<file path="config.mk">
export PLATFORM = ihp-sg13g2
export DESIGN_NAME = axi_slave_memory_pipelined_flat
export DESIGN_NICKNAME = d
export VERILOG_FILES = /design/src/rtl/axi_slave_memory_pipelined_if.sv /design/src/rtl/axi_slave_memory_pipelined.sv /design/src/flat_wrapper.sv
export SDC_FILE = /design/constraint.sdc
export NUM_CORES = 1
export LEC_CHECK = 0
export ABC_AREA = 1
export BUFFER_PORTS_ARGS = -buffer_cell sg13g2_buf_2
export CORE_UTILIZATION = 50
export DETAILED_ROUTE_END_ITERATION = 10
export PLACE_DENSITY = 0.69
export SKIP_CTS_REPAIR_TIMING = 1
export SYNTH_ARGS = -nofsm -noshare
export SYNTH_HDL_FRONTEND = slang
export SYNTH_SLANG_ARGS = --single-unit
export TNS_END_PERCENT = 5
</file>
<file path="constraint.sdc">
create_clock -name clk_i -period 7.4 [get_ports clk_i]
set_input_delay 1.48 -clock clk_i [delete_from_list [all_inputs] [get_ports clk_i]]
set_output_delay 1.48 -clock clk_i [all_outputs]
set_load 0.005 [all_outputs]
</file>
<file path="src/rtl/axi_slave_memory_pipelined_if.sv">
// ---------------------------------------------------------------------------
// axi_slave_memory_pipelined_if
//   Request/response bundle between a requester and the pipelined memory
//   model. The suffixes are from the memory's point of view: _i is driven by
//   the master, _o is driven by the memory (slave).
//
//   load_address_i   byte address of a load
//   load_i           load request, one transaction per high cycle
//   load_data_o      load data, valid while load_done_o is high, else 0
//   load_done_o      one-cycle response pulse per accepted load
//   load_error_o     load address was out of range
//   store_address_i  byte address of a store
//   store_data_i     store data, byte lanes [BYTES-1:0][7:0]
//   store_strobe_i   byte-lane write enables
//   store_i          store request, one transaction per high cycle
//   store_done_o     one-cycle response pulse per accepted store
//   store_error_o    store address was out of range
//   load_count_o     load responses issued since reset
//   store_count_o    store responses issued since reset
// ---------------------------------------------------------------------------
interface axi_slave_memory_pipelined_if #(
  parameter int DATA_WIDTH = 32
);
  localparam int BYTES = DATA_WIDTH / 8;

  logic [31:0]           load_address_i;
  logic                  load_i;
  logic [DATA_WIDTH-1:0] load_data_o;
  logic                  load_done_o;
  logic                  load_error_o;
  logic [31:0]           store_address_i;
  logic [DATA_WIDTH-1:0] store_data_i;
  logic [BYTES-1:0]      store_strobe_i;
  logic                  store_i;
  logic                  store_done_o;
  logic                  store_error_o;
  logic [31:0]           load_count_o;
  logic [31:0]           store_count_o;

  modport slave (
    input  load_address_i, load_i,
    input  store_address_i, store_data_i, store_strobe_i, store_i,
    output load_data_o, load_done_o, load_error_o,
    output store_done_o, store_error_o,
    output load_count_o, store_count_o
  );

  modport master (
    output load_address_i, load_i,
    output store_address_i, store_data_i, store_strobe_i, store_i,
    input  load_data_o, load_done_o, load_error_o,
    input  store_done_o, store_error_o,
    input  load_count_o, store_count_o
  );
endinterface

</file>
<file path="src/rtl/axi_slave_memory_pipelined.sv">
// ---------------------------------------------------------------------------
// axi_slave_memory_pipelined
//   Behavioural backing store for an AXI slave adapter. Independent load and
//   store channels, each accepting one request per cycle with no backpressure.
//   Responses travel fixed-latency shift pipelines so back-to-back requests
//   give back-to-back done pulses in order. Out-of-range addresses respond
//   with an error and never touch the array.
//
//   clk_i    clock, rising edge
//   rst_n_i  asynchronous active-low reset; flushes the response pipelines and
//            counters, leaves the memory contents alone
//   bus      axi_slave_memory_pipelined_if.slave, load/store request and
//            response signals plus the completed-transaction counters
// ---------------------------------------------------------------------------
module axi_slave_memory_pipelined #(
  parameter int MEMORY_SIZE   = 32,
  parameter int DATA_WIDTH    = 32,
  parameter int LOAD_LATENCY  = 1,
  parameter int STORE_LATENCY = 1
) (
  input  logic                         clk_i,
  input  logic                         rst_n_i,
  axi_slave_memory_pipelined_if.slave  bus
);

  localparam int BYTES = DATA_WIDTH / 8;
  localparam int IDX_W = (MEMORY_SIZE > 1) ? $clog2(MEMORY_SIZE) : 1;
  localparam int OFF_W = $clog2(BYTES);
  // 33 bits so that a 4 GiB memory still has a representable limit.
  localparam logic [32:0] ADDR_LIMIT = 33'(MEMORY_SIZE * BYTES);

  // ---------------------------------------------------------------------
  // Address decode
  // ---------------------------------------------------------------------
  logic             loadInRange;
  logic             storeInRange;
  logic [IDX_W-1:0] loadIndex;
  logic [IDX_W-1:0] storeIndex;
  logic             storeWrite;

  assign loadInRange  = {1'b0, bus.load_address_i}  < ADDR_LIMIT;
  assign storeInRange = {1'b0, bus.store_address_i} < ADDR_LIMIT;
  assign loadIndex    = bus.load_address_i[IDX_W+OFF_W-1:OFF_W];
  assign storeIndex   = bus.store_address_i[IDX_W+OFF_W-1:OFF_W];
  assign storeWrite   = bus.store_i && storeInRange;

  // ---------------------------------------------------------------------
  // Memory array. Each word is its own register so it can carry a
  // power-up value (word[i] = i) without an initial block; none of them
  // sees the reset, so stores survive a reset pulse. Reads elsewhere use
  // the pre-edge contents, which gives same-edge loads the old value.
  // ---------------------------------------------------------------------
  logic [DATA_WIDTH-1:0] memWords [MEMORY_SIZE];

  for (genvar g = 0; g < MEMORY_SIZE; g++) begin : gWord
    logic [DATA_WIDTH-1:0] word_q = DATA_WIDTH'(g);

    always_ff @(posedge clk_i) begin
      if (storeWrite && (storeIndex == IDX_W'(g))) begin
        for (int b = 0; b < BYTES; b++) begin
          if (bus.store_strobe_i[b]) begin
            word_q[8*b +: 8] <= bus.store_data_i[8*b +: 8];
          end
        end
      end
    end

    assign memWords[g] = word_q;
  end

  // ---------------------------------------------------------------------
  // Stage-0 inputs for both response pipelines. Load data is forced to 0
  // on idle or error so the output needs no extra gating.
  // ---------------------------------------------------------------------
  logic                  loadValid_d;
  logic                  loadError_d;
  logic [DATA_WIDTH-1:0] loadData_d;
  logic                  storeValid_d;
  logic                  storeError_d;

  always_comb begin
    loadValid_d  = bus.load_i;
    loadError_d  = bus.load_i && !loadInRange;
    loadData_d   = '0;
    storeValid_d = bus.store_i;
    storeError_d = bus.store_i && !storeInRange;
    if (bus.load_i && loadInRange) begin
      loadData_d = memWords[loadIndex];
    end
  end

  // ---------------------------------------------------------------------
  // Load response pipeline, LOAD_LATENCY stages; the last stage drives
  // the outputs.
  // ---------------------------------------------------------------------
  logic [LOAD_LATENCY-1:0] loadValid_q;
  logic [LOAD_LATENCY-1:0] loadError_q;
  logic [DATA_WIDTH-1:0]   loadData_q [LOAD_LATENCY];

  always_ff @(posedge clk_i or negedge rst_n_i) begin
    if (!rst_n_i) begin
      loadValid_q <= '0;
      loadError_q <= '0;
      for (int s = 0; s < LOAD_LATENCY; s++) begin
        loadData_q[s] <= '0;
      end
    end else begin
      loadValid_q[0] <= loadValid_d;
      loadError_q[0] <= loadError_d;
      loadData_q[0]  <= loadData_d;
      for (int s = 1; s < LOAD_LATENCY; s++) begin
        loadValid_q[s] <= loadValid_q[s-1];
        loadError_q[s] <= loadError_q[s-1];
        loadData_q[s]  <= loadData_q[s-1];
      end
    end
  end

  // ---------------------------------------------------------------------
  // Store response pipeline. The write already happened at accept time;
  // only the response is delayed.
  // ---------------------------------------------------------------------
  logic [STORE_LATENCY-1:0] storeValid_q;
  logic [STORE_LATENCY-1:0] storeError_q;

  always_ff @(posedge clk_i or negedge rst_n_i) begin
    if (!rst_n_i) begin
      storeValid_q <= '0;
      storeError_q <= '0;
    end else begin
      storeValid_q[0] <= storeValid_d;
      storeError_q[0] <= storeError_d;
      for (int s = 1; s < STORE_LATENCY; s++) begin
        storeValid_q[s] <= storeValid_q[s-1];
        storeError_q[s] <= storeError_q[s-1];
      end
    end
  end

  // ---------------------------------------------------------------------
  // Completed-transaction counters, stepped on each done cycle and left
  // to wrap naturally.
  // ---------------------------------------------------------------------
  logic [31:0] loadCount_q;
  logic [31:0] loadCount_d;
  logic [31:0] storeCount_q;
  logic [31:0] storeCount_d;

  always_comb begin
    loadCount_d  = loadCount_q  + 32'(loadValid_q[LOAD_LATENCY-1]);
    storeCount_d = storeCount_q + 32'(storeValid_q[STORE_LATENCY-1]);
  end

  always_ff @(posedge clk_i or negedge rst_n_i) begin
    if (!rst_n_i) begin
      loadCount_q  <= '0;
      storeCount_q <= '0;
    end else begin
      loadCount_q  <= loadCount_d;
      storeCount_q <= storeCount_d;
    end
  end

  assign bus.load_done_o   = loadValid_q[LOAD_LATENCY-1];
  assign bus.load_error_o  = loadError_q[LOAD_LATENCY-1];
  assign bus.load_data_o   = loadData_q[LOAD_LATENCY-1];
  assign bus.store_done_o  = storeValid_q[STORE_LATENCY-1];
  assign bus.store_error_o = storeError_q[STORE_LATENCY-1];
  assign bus.load_count_o  = loadCount_q;
  assign bus.store_count_o = storeCount_q;

endmodule
</file>
<file path="src/flat_wrapper.sv">
// flat-port wrapper written by rule: the top's interface ports become plain ports
module axi_slave_memory_pipelined_flat 
#(
  parameter int MEMORY_SIZE   = 32,
  parameter int DATA_WIDTH    = 32,
  parameter int LOAD_LATENCY  = 1,
  parameter int STORE_LATENCY = 1
)
  (clk_i, rst_n_i, bus_load_address_i, bus_load_i, bus_store_address_i, bus_store_data_i, bus_store_strobe_i, bus_store_i, bus_load_data_o, bus_load_done_o, bus_load_error_o, bus_store_done_o, bus_store_error_o, bus_load_count_o, bus_store_count_o);
  axi_slave_memory_pipelined_if #(.DATA_WIDTH(DATA_WIDTH)) bus_i ();
  input  logic clk_i;
  input  logic rst_n_i;
  input wire logic [$bits(bus_i.load_address_i)-1:0] bus_load_address_i;
  input wire logic [$bits(bus_i.load_i)-1:0] bus_load_i;
  input wire logic [$bits(bus_i.store_address_i)-1:0] bus_store_address_i;
  input wire logic [$bits(bus_i.store_data_i)-1:0] bus_store_data_i;
  input wire logic [$bits(bus_i.store_strobe_i)-1:0] bus_store_strobe_i;
  input wire logic [$bits(bus_i.store_i)-1:0] bus_store_i;
  output wire logic [$bits(bus_i.load_data_o)-1:0] bus_load_data_o;
  output wire logic [$bits(bus_i.load_done_o)-1:0] bus_load_done_o;
  output wire logic [$bits(bus_i.load_error_o)-1:0] bus_load_error_o;
  output wire logic [$bits(bus_i.store_done_o)-1:0] bus_store_done_o;
  output wire logic [$bits(bus_i.store_error_o)-1:0] bus_store_error_o;
  output wire logic [$bits(bus_i.load_count_o)-1:0] bus_load_count_o;
  output wire logic [$bits(bus_i.store_count_o)-1:0] bus_store_count_o;
  assign bus_i.load_address_i = bus_load_address_i;
  assign bus_i.load_i = bus_load_i;
  assign bus_i.store_address_i = bus_store_address_i;
  assign bus_i.store_data_i = bus_store_data_i;
  assign bus_i.store_strobe_i = bus_store_strobe_i;
  assign bus_i.store_i = bus_store_i;
  assign bus_load_data_o = bus_i.load_data_o;
  assign bus_load_done_o = bus_i.load_done_o;
  assign bus_load_error_o = bus_i.load_error_o;
  assign bus_store_done_o = bus_i.store_done_o;
  assign bus_store_error_o = bus_i.store_error_o;
  assign bus_load_count_o = bus_i.load_count_o;
  assign bus_store_count_o = bus_i.store_count_o;
  axi_slave_memory_pipelined #(.MEMORY_SIZE(MEMORY_SIZE), .DATA_WIDTH(DATA_WIDTH), .LOAD_LATENCY(LOAD_LATENCY), .STORE_LATENCY(STORE_LATENCY)) u_core (.clk_i(clk_i), .rst_n_i(rst_n_i), .bus(bus_i));
endmodule
</file>
* After elaboration in Yosys (flattened, before gate mapping)
Index checks and enable logic that the tools add are counted.
W data, S select, Z words.
** Cells by class
- Eq/ne operators :: 31
- Reduce and logical (&&, ||, !) cells :: 167
- Bitwise operators :: 1
- Muxes and demuxes :: 4
- $lt $le $gt $ge :: 3
- Add/subtract/negate cells :: 2
** Operator list (count)
- $reduce_and A2 Y1 :: 128
- $bmux W32 S5 :: 1
- $mux W32 :: 3
- $eq A5 B5 Y1 const B :: 16
- $add A32 B1 Y32 :: 2
- $lt A32 B8 Y1 const B :: 2
- $eq A5 B4 Y1 const B :: 8
- $logic_and A1 B1 Y1 :: 36
- $eq A5 B3 Y1 const B :: 4
- $eq A5 B2 Y1 const B :: 2
- $ge A6 B6 Y1 const B :: 1
- $not A5 Y6 :: 1
- $eq A5 B1 Y1 const B :: 1
- $logic_not A5 Y1 :: 1
- $logic_not A1 Y1 :: 2
** Word-level totals
- Output and inout port bits :: 100
- Word-level logic and storage cells :: 343
- Flip-flop bits (word level) :: 1124
- Input bits :: 104

* Longest topological paths before layout
Gate-level depths: netlist of run 1.
- Word-level depth :: 5
- Gate-level depth with buffers :: 27
- Depth with buffers taken out :: 25

* Worst setup path after synthesis of run 1
No wires, ideal clock.
- Kind :: input-to-reg
- Start point :: input bus_store_address_i[10]
- End point :: register u_core.gWord[0].word_q[0]
- Data required time :: 7.270 ns
- Buffers on the path :: 4
- Library setup time :: 0.130 ns
- Slack :: 4.397 ns
- Arrival :: 2.873 ns
- Stages :: 13
- Cells stage by stage :: nor4_1 -> nand2_1 -> nor4_1 -> and4_1 -> and2_1 -> nand2b_1 -> buf_1 -> buf_1 -> nor2b_1 -> nand2_1 -> buf_1 -> buf_1 -> o21ai_1
** Between the ends
- Longest elaborated chain between the ends :: 4
** RTL lines
- from (decl) :: line flat_wrapper.sv:15 : input wire logic [$bits(bus_i.store_address_i)-1:0] bus_store_address_i;
- $lt A32 B8 Y1 :: line axi_slave_memory_pipelined.sv:42 : assign storeInRange = {1'b0, bus.store_address_i} < ADDR_LIMIT;
- $logic_and A1 B1 Y1 :: line axi_slave_memory_pipelined.sv:45 : assign storeWrite = bus.store_i && storeInRange;
- $logic_and A1 B1 Y1 :: line axi_slave_memory_pipelined.sv:59 : if (storeWrite && (storeIndex == IDX_W'(g))) begin
- $reduce_and A2 Y1 (no source line)
- to (signal, indexed assignment) :: line axi_slave_memory_pipelined.sv:62 : word_q[8*b +: 8] <= bus.store_data_i[8*b +: 8];
- to (decl) :: line axi_slave_memory_pipelined.sv:56 : logic [DATA_WIDTH-1:0] word_q = DATA_WIDTH'(g);
Every way passes these cells.
A chain may end at the register's enable or synchronous reset.

* Final worst setup path of run 1
- Start point :: input bus_store_address_i[10]
- End point :: register u_core.gWord[8].word_q[10]
** Between the ends
- Longest elaborated chain between the ends :: 4
** RTL lines (line)
- $lt A32 B8 Y1 :: axi_slave_memory_pipelined.sv:42
- $logic_and A1 B1 Y1 :: axi_slave_memory_pipelined.sv:45
- $logic_and A1 B1 Y1 :: axi_slave_memory_pipelined.sv:59
- $reduce_and A2 Y1 (no source line)
- to (signal, indexed assignment) :: axi_slave_memory_pipelined.sv:62
- to (decl) :: axi_slave_memory_pipelined.sv:56
Every way passes these cells.

==> key figures, run 1 <==
Worst setup path
  • Critical path type: in2reg
  • Crit path DAT: 4320 ps
  • Critical-path top delay cell: nor2b_1
  • Crit path largest cell delay: about 800 ps
  • Startpoint types: input port
  • Crit end category: flop
  • Crit path max fanout: 8
  • Worst-path cell chain: buf_2 > nor4_1 > nand2_1 > nor4_1 > and4_1 > and2_1 > nand2b_1 > buf_1 > nor2b_1 > nand2_1 > buf_1 > buf_1 > o21ai_1
  • Buf+Inv Stages, Crit Path: 4
  • CP most frequent cell: buf_1
  • Worst EP required: 7680 ps
  • Family with the most delay on the worst path: simple AND/OR/NAND/NOR gates

Clock tree
  • CTS clk-pin slew, worst paths: 20 ps
  • # H-tree levels: 5
  • TritonCTS Buffers: 190
  • CTS tree: built
  • Worst-case clock buffer depth: 4
  • Worst-Skew Late Latency: 420 ps
  • Clock sink count: 1,124
  • Clock Root Buffer: buf_16

Place
  • Gpl congestion: 0.508
  • Placed cell count: 7,556
  • DP Wirelength: 155,000 µm
  • IO buf count: about 200

Layout
  • Final cell count without fillers: just under 8,000
  • Commonest non-fill, non-tap cell in the layout: o21ai_1
  • Layout cell share with drive strength beyond 1: under 10%
  • Diode count: 0
  • Most frequent cells in the layout: o21ai_1, nand2_1, dfrbpq_1, tiehi, buf_1
  • Synth-to-layout area growth: 19.9%
  • Nets@finish: between 7,000 and 8,000

Die
  • DIE AREA: between 200,000 and 250,000 µm²
  • Tapcell Cnt: 0
  • Core area: roughly 190,000 µm²
  • Cell Rows: 116
  • Io pins: between 200 and 250
  • Die Width: 475 µm
  • Initial Util: roughly half
  • Chip height: around 480 µm

Pwr
  • Power per standard cell area: between 100 and 150 nW/µm²
  • Leakage: between 5000 and 6000 nW
  • VDD IR-drop max: 0.00919 V

Synth
  • Top cell type's share of synthesized area: a little under three fifths
  • Distinct cell type count after synthesis: 27
  • Synth top area cells: dfrbpq_1, o21ai_1, nand2_1
  • Sequential share of the synthesized area: approximately 57%
  • Cells after synthesis: slightly above 6,000
  • Largest area contributor in the netlist: dfrbpq_1
  • Synthesized cell area: 96,900 µm²
  • Average size of a mapped cell: around 16 µm²
  • Warnings, synthesis: 1
  • Seq cells post-synth: ~1,100

Drt
  • Routed vias/inst: between 5 and 6
  • Via Count: ~45,000
  • Drt pass-1 iters: 5
  • Antenna viol nets, final: 0
  • Post-Route WL: 205,000 µm
  • # DRC: 0
  • First DRT Iteration DRCs: 2,503
  • Wirelength per Cell: around 26 µm

STA
  • Setup TNS: 0 ps
  • Min Tclk post-route: 4030 ps
  • Crit share post-route: a little over half
  • Final Setup Violations: 0
  • Max-fanout violation count: 1
  • Slew @ Worst Pin: around 1100 ps
  • RSZ-0062 raised after global routing: no
  • Pins Over Slew Limit: 0
  • Final hold viol count: 0
  • Clock skew: between 10 and 15 ps
  • Fmax: ~250 MHz
  • Slew headroom: 57.7%

Global routing
  • Initial antenna violation count: 0
  • Grt total ovfl: 0
  • Vias in the first global route: about 45,000
  • Tot GR Track Use: around 11%
  • Largest net degree at the start of global routing: 17
  • First-pass GRT wire length: 312,000 µm

Outcome
  • Status: finished, violations left
  • Failing checks: max-fanout violations

Hold path
  • Hold crit path type: reg2reg

Run
  • Max capacitance violation total: 0
==> cells by family (layout without fill, tap and decap cells) <==
group | after synthesis | count (layout) | synth area share, %
simple gates | 2347 | 2347 | 19.6
flops | 1124 | 1124 | 56.8
other cells | 1 | 1024 | 0.00749
compound gates | 1715 | 1715 | 16.1
buf+inv | 969 | 1498 | 6.70
xor+xnor | 46 | 46 | 0.689
mux | 6 | 6 | 0.112
==> metrics by stage <==
step	total power (W)	utilization, %	setup WS (ps)	hold slack [ps]	cell area [µm²]
2_1_floorplan	0.00871	-	4400	266	104000
3_3_place_gp	0.00893	55.5	2880	274	107000
6_report	0.0148	60.3	3370	283	116000
4_1_cts	0.0148	60.3	3390	286	116000
5_1_grt	0.0151	60.3	3170	295	116000
3_5_place_dp	0.00893	55.5	2860	279	107000
==> area by class of cell <==
| cell class | instances | area, µm² |
|---|---|---|
| fillers | 10100 | 76600 |
| flip-flops and latches | 1124 | 55100 |
| multi-input cells | 4114 | 35400 |
| clock buffers | 203 | 9210 |
| tie cells | 1024 | 7430 |
| repair buffers | 945 | 7220 |
| inverters | 349 | 1900 |
| clock inverters | 1 | 10.9 |
==> registers in the layout, summed over array words and instances (netlist names) <==
name                      count
u_core.bus.store_error_o      1
u_core.bus.load_count_o      32
u_core.gWord.word_q        1024
u_core.bus.load_error_o       1
u_core.bus.store_done_o       1
u_core.bus.load_done_o        1
u_core.bus.store_count_o     32
u_core.bus.load_data_o       32
==> worst paths after layout <==
path	depth (start not counted)	start	end	slack, ps
max in group asynchronous	5	rst_n_i	u_core.bus.load_data_o[25]$_DFF_PN0_	5050
min reg2reg	2	u_core.gWord[11].word_q[7]$_DFFE_PP_	u_core.gWord[11].word_q[7]$_DFFE_PP_	280
min in group asynchronous	1	rst_n_i	u_core.bus.store_count_o[3]$_DFF_PN0_	1340
max reg2reg	14	u_core.bus.load_done_o$_DFF_PN0_	u_core.bus.load_count_o[31]$_DFF_PN0_	4270
min	2	u_core.gWord[11].word_q[7]$_DFFE_PP_	u_core.gWord[11].word_q[7]$_DFFE_PP_	280
max	13	bus_store_address_i[10]	u_core.gWord[8].word_q[10]$_DFFE_PP_	3370
==> routing by layer <==
metal,routed length (µm),global-route usage [%],vias to the layer above
Metal1,-,-,23400
Metal2,104000,27.2,20900
Metal3,92600,18.9,1064
Metal4,9090,0.565,16
Metal5,24,0,-
==> worst reg2reg max path, delay by kind of cell (launching register included) <==
| family | cells | stage delay (ps) |
|---|---|---|
| AND/OR/NAND/NOR | 14 | 2800 |
| flip-flops | 1 | 210 |
==> cell usage after synthesis, drive strengths merged <==
cell type	instances
a21oi	305
buf	620
xor2	20
inv	349
nand2	1187
and2	4
nand2b	244
xnor2	26
dfrbpq	1124
nor2	212
mux2	6
nand3	530
tiehi	1
and4	2
nor3	62
nor2b	55
nor4	12
o21ai	1408
a22oi	2
nand4	6
and3	33
==> power by group <==
group	internal (W)	switching, W
Combinational	0.000165	0.000411
Clock	0.00399	0.00190
Sequential	0.00828	0.0000209
Total	0.0124	0.00233
Note: power is estimated with default switching activity, not from simulation.
==> run 2: changes to the inputs <==
==> constraint.sdc (replaced) <==
create_clock -name clk_i -period 4 [get_ports clk_i]
set_input_delay 0.8 -clock clk_i [delete_from_list [all_inputs] [get_ports clk_i]]
set_output_delay 0.8 -clock clk_i [all_outputs]
set_load 0.005 [all_outputs]
==> run 2 against run 1 <==
Sequential power rose by 86%. Design area is 0.64% higher. Utilization grew 0.38 points. Sequential share of layout area down 0.30 points. Routed wire length up 1.8%. Register-to-register slack worse by 3400 ps. Power is 85% higher. Clock skew is 2.7 ps lower. Clock-buffer cell count did not move. Combinational power rose by 87%. Via count rose by 0.72%. The run still ends with max-fanout violations unresolved. First-iteration DRC count is 3.3% higher.
==> key figures, run 2 (synthesis results as in run 1) <==
Outcome
  • Status: finished, violations left
  • Failing checks: max-fanout violations

Layout
  • Most frequent cells in the layout: o21ai_1, nand2_1, dfrbpq_1, tiehi, buf_1
  • Max reg flops: 1,024 (unchanged)
  • Layout cell share with drive strength beyond 1: 5.85% (+0.36 points)
  • Largest register by flop count: u_core.gWord.word_q
  • Commonest non-fill, non-tap cell in the layout: o21ai_1
  • Final instance area: 117,000 µm² (+0.64%)
  • Synth-to-layout area growth: 20.6%
  • Final cell count without fillers: 7,843 (+1.1%)
  • Diode count: 0 (unchanged)
  • Nets@finish: 7,935 (+1.1%)

STA
  • Slew @ Worst Pin: 651 ps (-409 ps)
  • Final Setup Violations: 0 (unchanged)
  • Max-fanout violation count: 1 (unchanged)
  • RSZ-0062 raised after global routing: no
  • Setup TNS: 0 ps (unchanged)
  • Pins Over Slew Limit: 0 (unchanged)
  • Fmax: 325 MHz
  • Slew headroom: 74.1% (+16 points)
  • Crit share post-route: between 70% and 80%
  • Final hold viol count: 0 (unchanged)
  • Min Tclk post-route: ~3000 ps
  • Clock skew: 12.1 ps (-2.73 ps)
  • Slack of the critical path: 920 ps (-2450 ps)

Drt
  • Routed vias/inst: 5.83 (-0.35%)
  • First DRT Iteration DRCs: 2,586 (+3.3%)
  • Drt pass-1 iters: 5 (unchanged)
  • # DRC: 0 (unchanged)
  • Via Count: 45,700 (+0.72%)
  • Wirelength per Cell: 26.6 µm (+0.72%)
  • Post-Route WL: 209,000 µm (+1.8%)
  • Antenna viol nets, final: 0 (unchanged)

Place
  • Place WS: 623 ps (-2240 ps)
  • IO buf count: 199 (unchanged)
  • Placed cell count: 7,639 (+1.1%)
  • Dpl cell area: 108,000 µm² (+0.69%)
  • DP Wirelength: 160,000 µm (+3.4%)
  • Gpl congestion: 0.510 (+0.37%)

Hold path
  • Hold_sp: u_core.gWord[11].word_q[20]$_DFFE_PP_
  • Hold crit path type: reg2reg

Clock tree
  • # H-tree levels: 5 (unchanged)
  • Clock Root Buffer: buf_16
  • Worst-case clock buffer depth: 4 (unchanged)
  • TritonCTS Buffers: 190 (unchanged)
  • Worst-Skew Late Latency: 410 ps (about the same)
  • Clock sink count: 1,124 (unchanged)
  • CTS clk-pin slew, worst paths: 20 ps (about the same)
  • CTS tree: built

Pwr
  • Tot Pwr: 0.0274 W (+85%)
  • VDD IR-drop max: 0.00904 V (-1.7%)
  • Sw frac: 15.9% (+0.12 points)
  • Leakage: 5340 nW (-1.0%)
  • Cell Int Power: 0.0230 W (+85%)
  • Register share of total power: 56.1% (about the same)
  • Power per standard cell area: 234 nW/µm² (+84%)
  • Logic pwr share: 4.0% (about the same)
  • Clock Power Share: 39.9% (about the same)
  • Switching power of the nets: 0.00436 W (+87%)

Die
  • Core area: 193,000 µm² (unchanged)
  • Cell Rows: 116 (unchanged)
  • Chip height: 475 µm (unchanged)
  • Io pins: 204 (unchanged)
  • Tapcell Cnt: 0 (unchanged)
  • Initial Util: 50.3% (unchanged)
  • Die Width: 475 µm (unchanged)
  • DIE AREA: 226,000 µm² (unchanged)

Worst setup path
  • Worst reg2reg startpoint: u_core.bus.load_done_o$_DFF_PN0_
  • Crit end category: flop
  • Worst EP required: 4290 ps (-3390 ps)
  • Crit path DAT: 3370 ps (-950 ps)
  • Crit path launch: u_core.bus.load_done_o$_DFF_PN0_
  • Startpoint types: flop
  • Crit path max fanout: 5 (-3)
  • Critical path type: reg2reg

Run
  • Max capacitance violation total: 0 (unchanged)

Global routing
  • Initial antenna violation count: 4 (+4)
  • Largest net degree at the start of global routing: 17 (unchanged)
  • Tot GR Track Use: 11.6% (+0.18 points)
  • Grt total ovfl: 0 (unchanged)
  • First-pass GRT wire length: 316,000 µm (+1.1%)
  • Vias in the first global route: 44,900 (+0.19%)
run 2: cell types whose count changed in the layout (fill, tap and decap cells not counted):
| cell | previous run | this run |
|---|---|---|
| buf_1 | 746 | 796 |
| buf_2 | 199 | 223 |
| buf_4 | 0 | 6 |
| buf_8 | 0 | 3 |
run 2: area by class of cell:
cell class                 instances  area (µm²)
clock buffer                     203        9210
clock inverter                     1        10.9
fill                           10200       75900
inverter                         349        1900
multi-input combinational       4114       35400
sequential                      1124       55100
tie                             1024        7430
timing repair buffer            1028        7960
run 2: worst max-delay path: stages (launching register included):
cell      delay [ps]
dfrbpq_1         210
nand2_2           90
nor3_2           170
nand4_1          250
nor3_2           210
nand4_1          280
nor3_2           210
nand4_1          270
nor3_2           210
nand4_1          270
nor3_2           200
nand3_1          260
nor3_2           180
nand3_1          110
nand2_1           50
run 2: power by group through the flow:
stage,clock network (W),logic [W],registers [W]
after floorplan,0,0.000641,0.0155
after global placement,0,0.00105,0.0155
after detailed placement,0,0.00106,0.0155
after CTS,0.0110,0.00106,0.0154
after global routing,0.0114,0.00121,0.0154
final,0.0109,0.00108,0.0154
run 2: worst paths after layout:
check	end	slack, ps	cells after the start
worst max-delay path	u_core.bus.load_count_o[31]$_DFF_PN0_	920	14
worst min-delay path	u_core.gWord[11].word_q[20]$_DFFE_PP_	280	2
worst max register to register	u_core.bus.load_count_o[31]$_DFF_PN0_	920	14
worst min register to register	u_core.gWord[11].word_q[20]$_DFFE_PP_	280	2
max in group asynchronous	u_core.bus.load_data_o[26]$_DFF_PN0_	2430	3
min in group asynchronous	u_core.bus.load_count_o[17]$_DFF_PN0_	720	1
run 2: layer usage:
layer,up-vias,track usage [%],routed length [µm]
Metal2,21000,28.0,107000
Metal4,6,0.174,7860
Metal5,-,0,36
Metal3,1079,19.2,94500
Metal1,23600,-,-
run 2: stage by stage:
step	utilization (%)	hold slack (ps)
2_1_floorplan	-	266
3_3_place_gp	55.9	275
3_5_place_dp	55.9	279
4_1_cts	60.7	286
5_1_grt	60.7	295
6_report	60.7	283
==> run 3: changes to the inputs <==
==> constraint.sdc (replaced) <==
create_clock -name clk_i -period 2.85 [get_ports clk_i]
set_input_delay 0.57 -clock clk_i [delete_from_list [all_inputs] [get_ports clk_i]]
set_output_delay 0.57 -clock clk_i [all_outputs]
set_load 0.005 [all_outputs]
==> run 3 against run 2 <==
Routed wire length increased by 2.6%. Global-route usage increased by 0.32 points. The flow still finishes with violations (max-fanout violations). Utilization increased by 0.74 points. Clock power increased by 41%. Cell count increased by 1.2%. Hold slack got worse by 26 ps. Non-clock buffer count increased by 94. Register-to-register slack got worse by 670 ps. First-iteration DRC count increased by 4.3%. Power increased by 41%. Die area unchanged. Largest power group unchanged. Setup slack got worse by 670 ps.
==> key figures, run 3 (synthesis results as in run 1) <==
Worst setup path
  • Buf+Inv Stages, Crit Path: 2 (+2)
  • Crit end category: flop
  • Crit path max fanout: 5 (unchanged)
  • Worst reg2reg startpoint: u_core.bus.load_count_o[0]$_DFF_PN0_
  • Worst-path cell chain: nand2_2 > nor3_2 > nand4_1 > nor3_2 > nand4_1 > nor3_2 > nand4_1 > nor3_2 > nand4_1 > buf_2 > nor3_2 > nand3_1 > buf_4 > nor3_2 > xor2_1
  • Worst EP required: 3130 ps (-1160 ps)
  • Startpoint types: flop
  • Crit path DAT: 2880 ps (-490 ps)
  • Crit path launch: u_core.bus.load_count_o[0]$_DFF_PN0_
  • Critical path type: reg2reg
  • CP most frequent cell: nor3_2
  • Family with the most delay on the worst path: simple AND/OR/NAND/NOR gates
  • Crit path largest cell delay: 220 ps (-60 ps)
  • Critical-path top delay cell: nand4_1

Pwr
  • Logic pwr share: 4.1% (about the same)
  • Sw frac: 16.0% (+0.045 points)
  • Register share of total power: 56.0% (about the same)
  • Switching power of the nets: 0.00615 W (+41%)
  • Clock Power Share: 39.9% (about the same)
  • Leakage: 5310 nW (-0.59%)
  • Cell Int Power: 0.0323 W (+40%)
  • VDD IR-drop max: 0.0134 V (+48%)
  • Power per standard cell area: 325 nW/µm² (+39%)

STA
  • Clock skew: 11.7 ps (-0.367 ps)
  • Hold WS: 256 ps (-26.2 ps)
  • Crit share post-route: 91.2% (+14 points)
  • Min Tclk post-route: 2600 ps (-481 ps)
  • Final Setup Violations: 0 (unchanged)
  • Setup TNS: 0 ps (unchanged)
  • RSZ-0062 raised after global routing: no
  • Max-fanout violation count: 1 (unchanged)
  • Final hold viol count: 0 (unchanged)
  • Fmax: 385 MHz (+18%)
  • Pins Over Slew Limit: 0 (unchanged)
  • Slew headroom: 77.6% (+3.5 points)
  • Slew @ Worst Pin: 563 ps (-87.8 ps)

Clock tree
  • Clock sink count: 1,124 (unchanged)
  • Clock Root Buffer: buf_16
  • Worst-case clock buffer depth: 4 (unchanged)
  • # H-tree levels: 5 (unchanged)
  • Worst-Skew Late Latency: 420 ps (about the same)
  • CTS clk-pin slew, worst paths: 20 ps (about the same)
  • TritonCTS Buffers: 190 (unchanged)
  • CTS tree: built

Drt
  • Antenna viol nets, final: 0 (unchanged)
  • Drt pass-1 iters: 5 (unchanged)
  • First DRT Iteration DRCs: 2,698 (+4.3%)
  • Via Count: 46,200 (+1.1%)
  • Routed vias/inst: 5.82 (about the same)
  • # DRC: 0 (unchanged)
  • Post-Route WL: 214,000 µm (+2.6%)
  • Wirelength per Cell: 27.0 µm (+1.4%)

Layout
  • Commonest non-fill, non-tap cell in the layout: o21ai_1
  • Largest register by flop count: u_core.gWord.word_q
  • Diode count: 0 (unchanged)
  • Max reg flops: 1,024 (unchanged)
  • Final cell count without fillers: 7,937 (+1.2%)
  • Nets@finish: 8,029 (+1.2%)
  • Util after Layout: 61.4% (+0.74 points)
  • Most frequent cells in the layout: o21ai_1, nand2_1, dfrbpq_1, tiehi, buf_1
  • Layout cell share with drive strength beyond 1: 7.82% (+2.0 points)
  • Synth-to-layout area growth: 22.1%

Place
  • IO buf count: 199 (unchanged)
  • DP Wirelength: 164,000 µm (+2.4%)
  • Gpl congestion: 0.516 (+1.2%)
  • Placed cell count: 7,724 (+1.1%)

Global routing
  • Largest net degree at the start of global routing: 17 (unchanged)
  • Initial antenna violation count: 1 (-3)
  • Tot GR Track Use: 12.0% (+0.32 points)
  • Vias in the first global route: 45,900 (+2.1%)
  • First-pass GRT wire length: 324,000 µm (+2.7%)
  • Grt total ovfl: 0 (unchanged)

Die
  • Core area: 193,000 µm² (unchanged)
  • DIE AREA: 226,000 µm² (unchanged)
  • Initial Util: 50.3% (unchanged)
  • Tapcell Cnt: 0 (unchanged)
  • Cell Rows: 116 (unchanged)
  • Die Width: 475 µm (unchanged)
  • Chip height: 475 µm (unchanged)
  • Io pins: 204 (unchanged)

Hold path
  • Hold_sp: bus_store_i
  • Hold crit path type: in2reg

Run
  • Max capacitance violation total: 0 (unchanged)

Outcome
  • Failing checks: max-fanout violations
  • Status: finished, violations left
[run 3: cell types whose count changed in the layout (fill, tap and decap cells not counted)]
cell,change
buf_2,+101
buf_1,-64
buf_4,+42
buf_8,+15
nor2b_1,-2
nor2b_2,+2
nand2_1,-1
nand2_2,+1
nor2_1,-1
nor2_2,+1
[run 3: worst paths after layout]
kind	endpoint	slack (ps)	cells after the start
setup / recovery	u_core.bus.load_count_o[30]$_DFF_PN0_	250	15
min in group asynchronous	u_core.bus.load_count_o[13]$_DFF_PN0_	540	1
hold reg to reg	u_core.gWord[11].word_q[15]$_DFFE_PP_	280	2
setup reg to reg	u_core.bus.load_count_o[30]$_DFF_PN0_	250	15
hold / removal	u_core.bus.store_done_o$_DFF_PN0_	260	1
max in group asynchronous	u_core.bus.store_count_o[24]$_DFF_PN0_	1700	4
[run 3: area by class of cell]
cell class	instances	area, µm²
tie	1024	7430
sequential	1124	55100
clock buffer	203	9210
inverter	349	1900
multi-input combinational	4114	35400
timing repair buffer	1122	9370
fill	9963	74400
clock inverter	1	10.9
[run 3: per-stage QoR]
stage / total power [W] / area [µm²] / setup slack (ps)
after floorplan: 0.0226 / 104000 / 416
after global routing: 0.0393 / 118000 / 9.94
after CTS: 0.0385 / 118000 / 0.854
after global placement: 0.0232 / 109000 / 109
after detailed placement: 0.0233 / 109000 / 39.4
final: 0.0385 / 118000 / 250
[run 3: metal layers]
layer	wire [µm]	global-route usage, %	up-vias
Metal1	-	-	23800
Metal3	95800	19.5	1188
Metal4	9390	0.515	8
Metal2	109000	28.6	21200
Metal5	34	0	-
[run 3: power groups by stage]
stage	registers (W)	clock network [W]	logic (W)
floorplan	0.0217	0	0.000900
global placement	0.0217	0	0.00152
detailed placement	0.0217	0	0.00153
CTS	0.0216	0.0154	0.00154
global route	0.0216	0.0160	0.00175
finish	0.0216	0.0154	0.00157
